<file path="src/rtl/mw_pkg.sv">
// Shared definitions for the microwave cook timer: state encoding and BCD mm:ss layout.
package mw_pkg;

    localparam int unsigned BCD_W         = 16;
    localparam int unsigned DIGIT_W       = 4;

    localparam int unsigned SEC_UNITS_LSB = 0;
    localparam int unsigned SEC_TENS_LSB  = 4;
    localparam int unsigned MIN_UNITS_LSB = 8;
    localparam int unsigned MIN_TENS_LSB  = 12;

    localparam int unsigned SEC_TENS_MAX  = 5;
    localparam int unsigned DIGIT_MAX     = 9;

    typedef enum logic [1:0] {
        ST_IDLE  = 2'd0,
        ST_ARMED = 2'd1,
        ST_RUN   = 2'd2,
        ST_DONE  = 2'd3
    } state_t;

    // True when a BCD digit does not exceed the given limit.
    function automatic logic digit_ok(input logic [DIGIT_W-1:0] d, input int unsigned lim);
        return d <= DIGIT_W'(lim);
    endfunction

endpackage

</file>
<file path="src/rtl/bcd_mmss_dec.sv">
// Combinational BCD mm:ss decrement with borrow, plus a range check on a second value.
module bcd_mmss_dec
    import mw_pkg::*;
(
    input  logic [BCD_W-1:0] i_count,
    input  logic [BCD_W-1:0] i_chk,
    output logic [BCD_W-1:0] o_dec,
    output logic             o_dec_zero,
    output logic             o_chk_valid
);

    logic [DIGIT_W-1:0] w_su;
    logic [DIGIT_W-1:0] w_st;
    logic [DIGIT_W-1:0] w_mu;
    logic [DIGIT_W-1:0] w_mt;
    logic [DIGIT_W-1:0] w_su_n;
    logic [DIGIT_W-1:0] w_st_n;
    logic [DIGIT_W-1:0] w_mu_n;
    logic [DIGIT_W-1:0] w_mt_n;
    logic               w_b_su;
    logic               w_b_st;
    logic               w_b_mu;

    // Ripple the borrow from seconds units up to minutes tens.
    always_comb begin
        w_su   = i_count[SEC_UNITS_LSB +: DIGIT_W];
        w_st   = i_count[SEC_TENS_LSB  +: DIGIT_W];
        w_mu   = i_count[MIN_UNITS_LSB +: DIGIT_W];
        w_mt   = i_count[MIN_TENS_LSB  +: DIGIT_W];

        w_b_su = (w_su == '0);
        w_su_n = w_b_su ? DIGIT_W'(DIGIT_MAX) : (w_su - DIGIT_W'(1));

        w_b_st = w_b_su && (w_st == '0);
        w_st_n = w_st;
        if (w_b_su) begin
            w_st_n = (w_st == '0) ? DIGIT_W'(SEC_TENS_MAX) : (w_st - DIGIT_W'(1));
        end

        w_b_mu = w_b_st && (w_mu == '0);
        w_mu_n = w_mu;
        if (w_b_st) begin
            w_mu_n = (w_mu == '0) ? DIGIT_W'(DIGIT_MAX) : (w_mu - DIGIT_W'(1));
        end

        w_mt_n = w_b_mu ? (w_mt - DIGIT_W'(1)) : w_mt;

        o_dec = '0;
        o_dec[SEC_UNITS_LSB +: DIGIT_W] = w_su_n;
        o_dec[SEC_TENS_LSB  +: DIGIT_W] = w_st_n;
        o_dec[MIN_UNITS_LSB +: DIGIT_W] = w_mu_n;
        o_dec[MIN_TENS_LSB  +: DIGIT_W] = w_mt_n;
        o_dec_zero = (o_dec == '0);
    end

    // A loadable time has every digit <= 9 and seconds tens <= 5.
    always_comb begin
        o_chk_valid = digit_ok(i_chk[SEC_UNITS_LSB +: DIGIT_W], DIGIT_MAX)
                   && digit_ok(i_chk[SEC_TENS_LSB  +: DIGIT_W], SEC_TENS_MAX)
                   && digit_ok(i_chk[MIN_UNITS_LSB +: DIGIT_W], DIGIT_MAX)
                   && digit_ok(i_chk[MIN_TENS_LSB  +: DIGIT_W], DIGIT_MAX);
    end

endmodule

</file>
<file path="src/rtl/cook_timer.sv">
// Microwave cook timer: BCD mm:ss countdown, one decrement per second while heating.
module cook_timer
    import mw_pkg::*;
#(
    parameter int unsigned TICKS_PER_SEC = 1000
) (
    input  logic              clk,
    input  logic              resetn,
    input  logic              clearn,
    input  logic              load,
    input  logic [BCD_W-1:0]  load_bcd,
    input  logic              mag_on,
    output logic [BCD_W-1:0]  time_bcd,
    output logic              timer_done,
    output logic              running,
    output logic              sec_tick,
    output logic              load_err
);

    localparam int unsigned        PRESC_W   = (TICKS_PER_SEC > 2) ? $clog2(TICKS_PER_SEC) : 1;
    localparam logic [PRESC_W-1:0] PRESC_MAX = PRESC_W'(TICKS_PER_SEC - 1);

    state_t             r_state;
    logic [BCD_W-1:0]   r_count;
    logic [PRESC_W-1:0] r_presc;
    logic               r_timer_done;
    logic               r_running;
    logic               r_sec_tick;
    logic               r_load_err;

    state_t             w_state_nx;
    logic [BCD_W-1:0]   w_count_nx;
    logic [PRESC_W-1:0] w_presc_nx;
    logic               w_tick;
    logic               w_load_err;
    logic [BCD_W-1:0]   w_dec;
    logic               w_dec_zero;
    logic               w_load_ok;

    bcd_mmss_dec u_dec (
        .i_count     (r_count),
        .i_chk       (load_bcd),
        .o_dec       (w_dec),
        .o_dec_zero  (w_dec_zero),
        .o_chk_valid (w_load_ok)
    );

    // Next state: clear beats load, load (outside RUN) beats magnetron/tick handling.
    always_comb begin
        w_state_nx = r_state;
        w_count_nx = r_count;
        w_presc_nx = r_presc;
        w_tick     = 1'b0;
        w_load_err = 1'b0;

        if (!clearn) begin
            w_state_nx = ST_IDLE;
            w_count_nx = '0;
            w_presc_nx = '0;
        end else if (load && (r_state != ST_RUN)) begin
            if (w_load_ok) begin
                w_count_nx = load_bcd;
                w_presc_nx = '0;
                w_state_nx = (load_bcd == '0) ? ST_IDLE : ST_ARMED;
            end else begin
                w_load_err = 1'b1;
            end
        end else begin
            case (r_state)
                ST_IDLE: begin
                    if (mag_on) begin
                        w_state_nx = ST_DONE;
                    end
                end
                ST_ARMED: begin
                    if (mag_on) begin
                        w_state_nx = ST_RUN;
                    end
                end
                ST_RUN: begin
                    // Pausing freezes the prescaler so partial seconds survive a door open.
                    if (!mag_on) begin
                        w_state_nx = ST_ARMED;
                    end else if (r_presc == PRESC_MAX) begin
                        w_tick     = 1'b1;
                        w_presc_nx = '0;
                        w_count_nx = w_dec;
                        if (w_dec_zero) begin
                            w_state_nx = ST_DONE;
                        end
                    end else begin
                        w_presc_nx = r_presc + PRESC_W'(1);
                    end
                end
                ST_DONE: begin
                end
                default: begin
                    w_state_nx = ST_IDLE;
                end
            endcase
        end
    end

    // State, count, prescaler and registered status outputs.
    always_ff @(posedge clk or negedge resetn) begin
        if (!resetn) begin
            r_state      <= ST_IDLE;
            r_count      <= '0;
            r_presc      <= '0;
            r_timer_done <= 1'b0;
            r_running    <= 1'b0;
            r_sec_tick   <= 1'b0;
            r_load_err   <= 1'b0;
        end else begin
            r_state      <= w_state_nx;
            r_count      <= w_count_nx;
            r_presc      <= w_presc_nx;
            r_timer_done <= (w_state_nx == ST_DONE);
            r_running    <= (w_state_nx == ST_RUN);
            r_sec_tick   <= w_tick;
            r_load_err   <= w_load_err;
        end
    end

    assign time_bcd   = r_count;
    assign timer_done = r_timer_done;
    assign running    = r_running;
    assign sec_tick   = r_sec_tick;
    assign load_err   = r_load_err;

endmodule

</file>
<file path="config.mk">
export PLATFORM = asap7
export DESIGN_NAME = cook_timer
export DESIGN_NICKNAME = d
export VERILOG_FILES = /design/src/rtl/mw_pkg.sv /design/src/rtl/bcd_mmss_dec.sv /design/src/rtl/cook_timer.sv
export SDC_FILE = /design/constraint.sdc
export NUM_CORES = 1
export LEC_CHECK = 0
export BUFFER_PORTS_ARGS = -buffer_cell BUFx2_ASAP7_75t_R
export CAP_MARGIN = 15
export CELL_PAD_IN_SITES_DETAIL_PLACEMENT = 1
export CELL_PAD_IN_SITES_GLOBAL_PLACEMENT = 1
export CORE_ASPECT_RATIO = 1.2
export CORE_MARGIN = 1
export CORE_UTILIZATION = 45
export CORNER = TC
export DETAILED_ROUTE_END_ITERATION = 16
export HOLD_SLACK_MARGIN = 5.0
export PLACE_DENSITY_LB_ADDON = 0.1
export SETUP_SLACK_MARGIN = 50.0
export SLEW_MARGIN = 15
export SYNTH_ARGS = -nofsm -noshare
export SYNTH_HDL_FRONTEND = slang
export SYNTH_SLANG_ARGS = --single-unit
</file>
<file path="constraint.sdc">
# times in ps, capacitances in fF
create_clock -name clk -period 320 [get_ports clk]
set_input_delay 48 -clock clk [delete_from_list [all_inputs] [get_ports clk]]
set_output_delay 48 -clock clk [all_outputs]
set_load 1 [all_outputs]
</file>
==> reports/metrics.cfg <==
[drt]
wl_m3_um=502
avgViaCountPerCell=6.97
drc=0
drt-initial-drc-count=85
wl_m2_um=320
dr.pass1.iters=4
m4RoutedLength_um=92
totalWireLength_um=939
detail_route.wl_per_cell_um=2.23
dr_total_vias=2940
number_of_nets_with_antenna_violations_after_routing=0

[floorplan]
top_level_ports=41
core_area_um2=71.4
width_of_the_die_um=9.85
die_h_um=11.4
die-area_um2=113
initial_utilization=0.467
std_cell_rows=34

[sta]
finalCritPeriodShare=0.951
setup_slack_ps=15.7
fmax_ghz=3.29
worst_slew_pin_slew_ps=153
finalHoldViolCount=0
setup_tns_ps=0
setup_viol=0
timing_max_transition_violations_final=0
maxSlewHeadroom=0.522
setup_repair_after_global_routing_missed_its_margin=true
final_period_minus_worst_setup_slack_ps=304
finalClockSkew_ps=5.56

[critical_path]
cp_data_arrival_time_ps=354
cp-start-kind=flop
worstPathMaxFanout=4
end_kind=flop
worstSetupPathType=reg2reg
crit_path_required_time_ps=369

[clock_tree]
cts_inserted_buffers=5
cts-root-to-sink-buffers=2
clk_pin_slew_ps=36
clock_sink_count=32
clock_tree.root_cell=BUFx2_ASAP7_75t_R
clkLatencyLatePin_ps=53
clock_tree.htree_level_count=2
tritoncts_clock_tree=built

[layout]
layout-drive-gt1-share=0.379
finish.net_count=374
finish.instance_area_um2=43.4
area_delta_synth_final_pct=30.3
antenna_diode_count=0

[yosys]
netlist.top_cell.by_area=DFFASRHQNx1_ASAP7_75t_R
share_of_async_settable_or_async_resettable_flops_after_synthesis=1.00
synth.yosys.warnings=1
synth-adder-area-share=0
post_synth_main_area_contributors=DFFASRHQNx1_ASAP7_75t_R, AND3x1_ASAP7_75t_R, INVx1_ASAP7_75t_R
synthXorXnorAreaFrac=0.00963
count_of_cell_types_in_the_netlist=36
synth_top_area_frac=0.364
yosys_most_used_dff=DFFASRHQNx1_ASAP7_75t_R
post_synth.cell_area_avg_um2=0.134
synth-compound-area-share=0.252
postSynthCellCount=248
post_synth_and_or_nand_nor_area_fraction=0.296
seq_area_frac_synth=0.364
largest_family_of_logic_cells_by_synthesized_area=simple AND/OR/NAND/NOR gates
ys_seq_elements=32
syn_std_cell_area_um2=33.3

[worst_hold_path]
hold_path_class=in2async

[global_route]
track_usage=0.103
largest_net_degree_at_the_start_of_global_routing=33
grt_pass1_vias=2849
grt-ovfl-total=0
grt_first_pass_wirelength_um=1470

[power_and_ir_drop]
p_total_mw=0.346
total_leakage_power_nw=33.0
ir_worst_vdd_mv=1.56
power_per_cell_area_nw_per_um2=7980

[job]
drv.max_cap_violation_count=0

[place]
post-place-ws_ps=-1.69
placed_cell_area_um2=40.4
routabilityCongestion=0.568
port-buffer-count=40
hpwlAfterDp_um=696

[outcome]
status=finished, final reports clean

==> final cells by class <==
class	instances	area [um2]
clock buffers	7	0.642
well taps	68	1.98
repair buffers	77	6.44
multi-input cells	172	19.2
flip-flops and latches	32	12.1
clock inverters	1	0.0729
inverters	33	1.46
tie cells	32	1.40
fillers	555	28.0
==> critical path: stages (launching register included) <==
cell,delay (ps)
DFFASRHQNx1_ASAP7_75t_R,66
OR5x1_ASAP7_75t_R,54
OR5x2_ASAP7_75t_R,66
OR3x1_ASAP7_75t_R,43
OA211x2_ASAP7_75t_R,35
AO221x2_ASAP7_75t_R,36
==> metrics by stage <==
stage,hold slack [ps],instances,util
finish,11.2,422,0.608
detailed placement,61.8,395,0.566
CTS,13.1,421,0.606
floorplan,26.8,279,-
global placement,61.1,395,0.566
global route,12.9,422,0.608
==> worst paths after layout <==
kind                                           from  slack, ps  cells after the start                        to
hold reg to reg            time_bcd[15]$_DFFE_PN0P_         64                      1  time_bcd[15]$_DFFE_PN0P_
max in group asynchronous                    resetn        268                      1   time_bcd[4]$_DFFE_PN0P_
hold / removal                               resetn         11                      1  time_bcd[10]$_DFFE_PN0P_
setup / recovery             r_presc[6]$_DFFE_PN0P_         16                      5   time_bcd[4]$_DFFE_PN0P_
setup reg to reg             r_presc[6]$_DFFE_PN0P_         16                      5   time_bcd[4]$_DFFE_PN0P_
min in group clk                        load_bcd[0]         13                      2   time_bcd[0]$_DFFE_PN0P_
==> repair_timing <==
action / CTS / global route
setup endpoints to repair: 28 / 28
resized for setup: 10 / 1
setup buffers: 16 / 1
hold buffers: 0 / 0
pin swaps: 12 / 3
cloned: 2 / 0
==> power breakdown <==
| part | total, mW | switching (mW) | internal, mW |
|---|---|---|---|
| Combinational | 0.168 | 0.0901 | 0.0782 |
| Sequential | 0.101 | 0.0115 | 0.0891 |
| Clock | 0.0774 | 0.0441 | 0.0333 |
| Total | 0.346 | 0.146 | 0.201 |
==> cell usage after synthesis (7+ instances only) <==
cell type and number:
INVx1_ASAP7_75t_R 33, NAND2x1_ASAP7_75t_R 10, OR3x1_ASAP7_75t_R 14, AND4x1_ASAP7_75t_R 12
OAI21x1_ASAP7_75t_R 7, AND3x1_ASAP7_75t_R 20, OR5x1_ASAP7_75t_R 8, AO221x1_ASAP7_75t_R 8
OA21x2_ASAP7_75t_R 11, AOI21x1_ASAP7_75t_R 7, OR4x1_ASAP7_75t_R 8, AND2x2_ASAP7_75t_R 10
DFFASRHQNx1_ASAP7_75t_R 32, NOR2x1_ASAP7_75t_R 9, AO21x1_ASAP7_75t_R 11
==> cells in the final DEF, fill, tap and decap left out, drive strengths merged <==
cell type / Yosys / routed
OA21: 11 / 11
OA31: 2 / 2
OAI22: 1 / 1
AND3: 20 / 20
OR5: 8 / 8
OR2: 4 / 5
OAI21: 7 / 7
OR4: 8 / 8
BUF: 12 / 84
NAND3: 2 / 2
AOI221: 1 / 1
AOI21: 7 / 7
AO221: 10 / 10
AO32: 1 / 1
AO31: 2 / 2
NOR2: 9 / 10
OR3: 14 / 14
INV: 33 / 34
AND5: 2 / 2
AO21: 11 / 11
NOR3: 3 / 3
XOR2: 1 / 1
AO211: 1 / 1
TIEHI: 1 / 32
AND4: 12 / 12
AND2: 10 / 10
XNOR2: 1 / 1
DFFASRHQN: 32 / 32
OA211: 6 / 6
NAND2: 10 / 10
AOI211: 1 / 1
AO222: 1 / 1
AO22: 4 / 4
==> cell families after synthesis <==
family	Yosys count
and+or+nand+nor	102
AOI/OAI and AO/OA	66
buffers and inverters	45
DFF	32
xor gates and xnor gates	2
other	1
==> routing by layer <==
metal	up-vias	global-route usage	part of all wire
M3	201	0.225	0.53
M5	0	0.0259	0.026
M7	-	0	0
M4	29	0.0254	0.098
M6	0	0	0
M2	1614	0.218	0.34
M1	1096	-	-
==> flip-flops by register name, summed over array words and instances, names as in the netlist <==
name,flops
load_err,1
r_presc,10
r_state,2
running,1
sec_tick,1
time_bcd,16
timer_done,1
No activity file was read; power rests on OpenSTA's default activity.
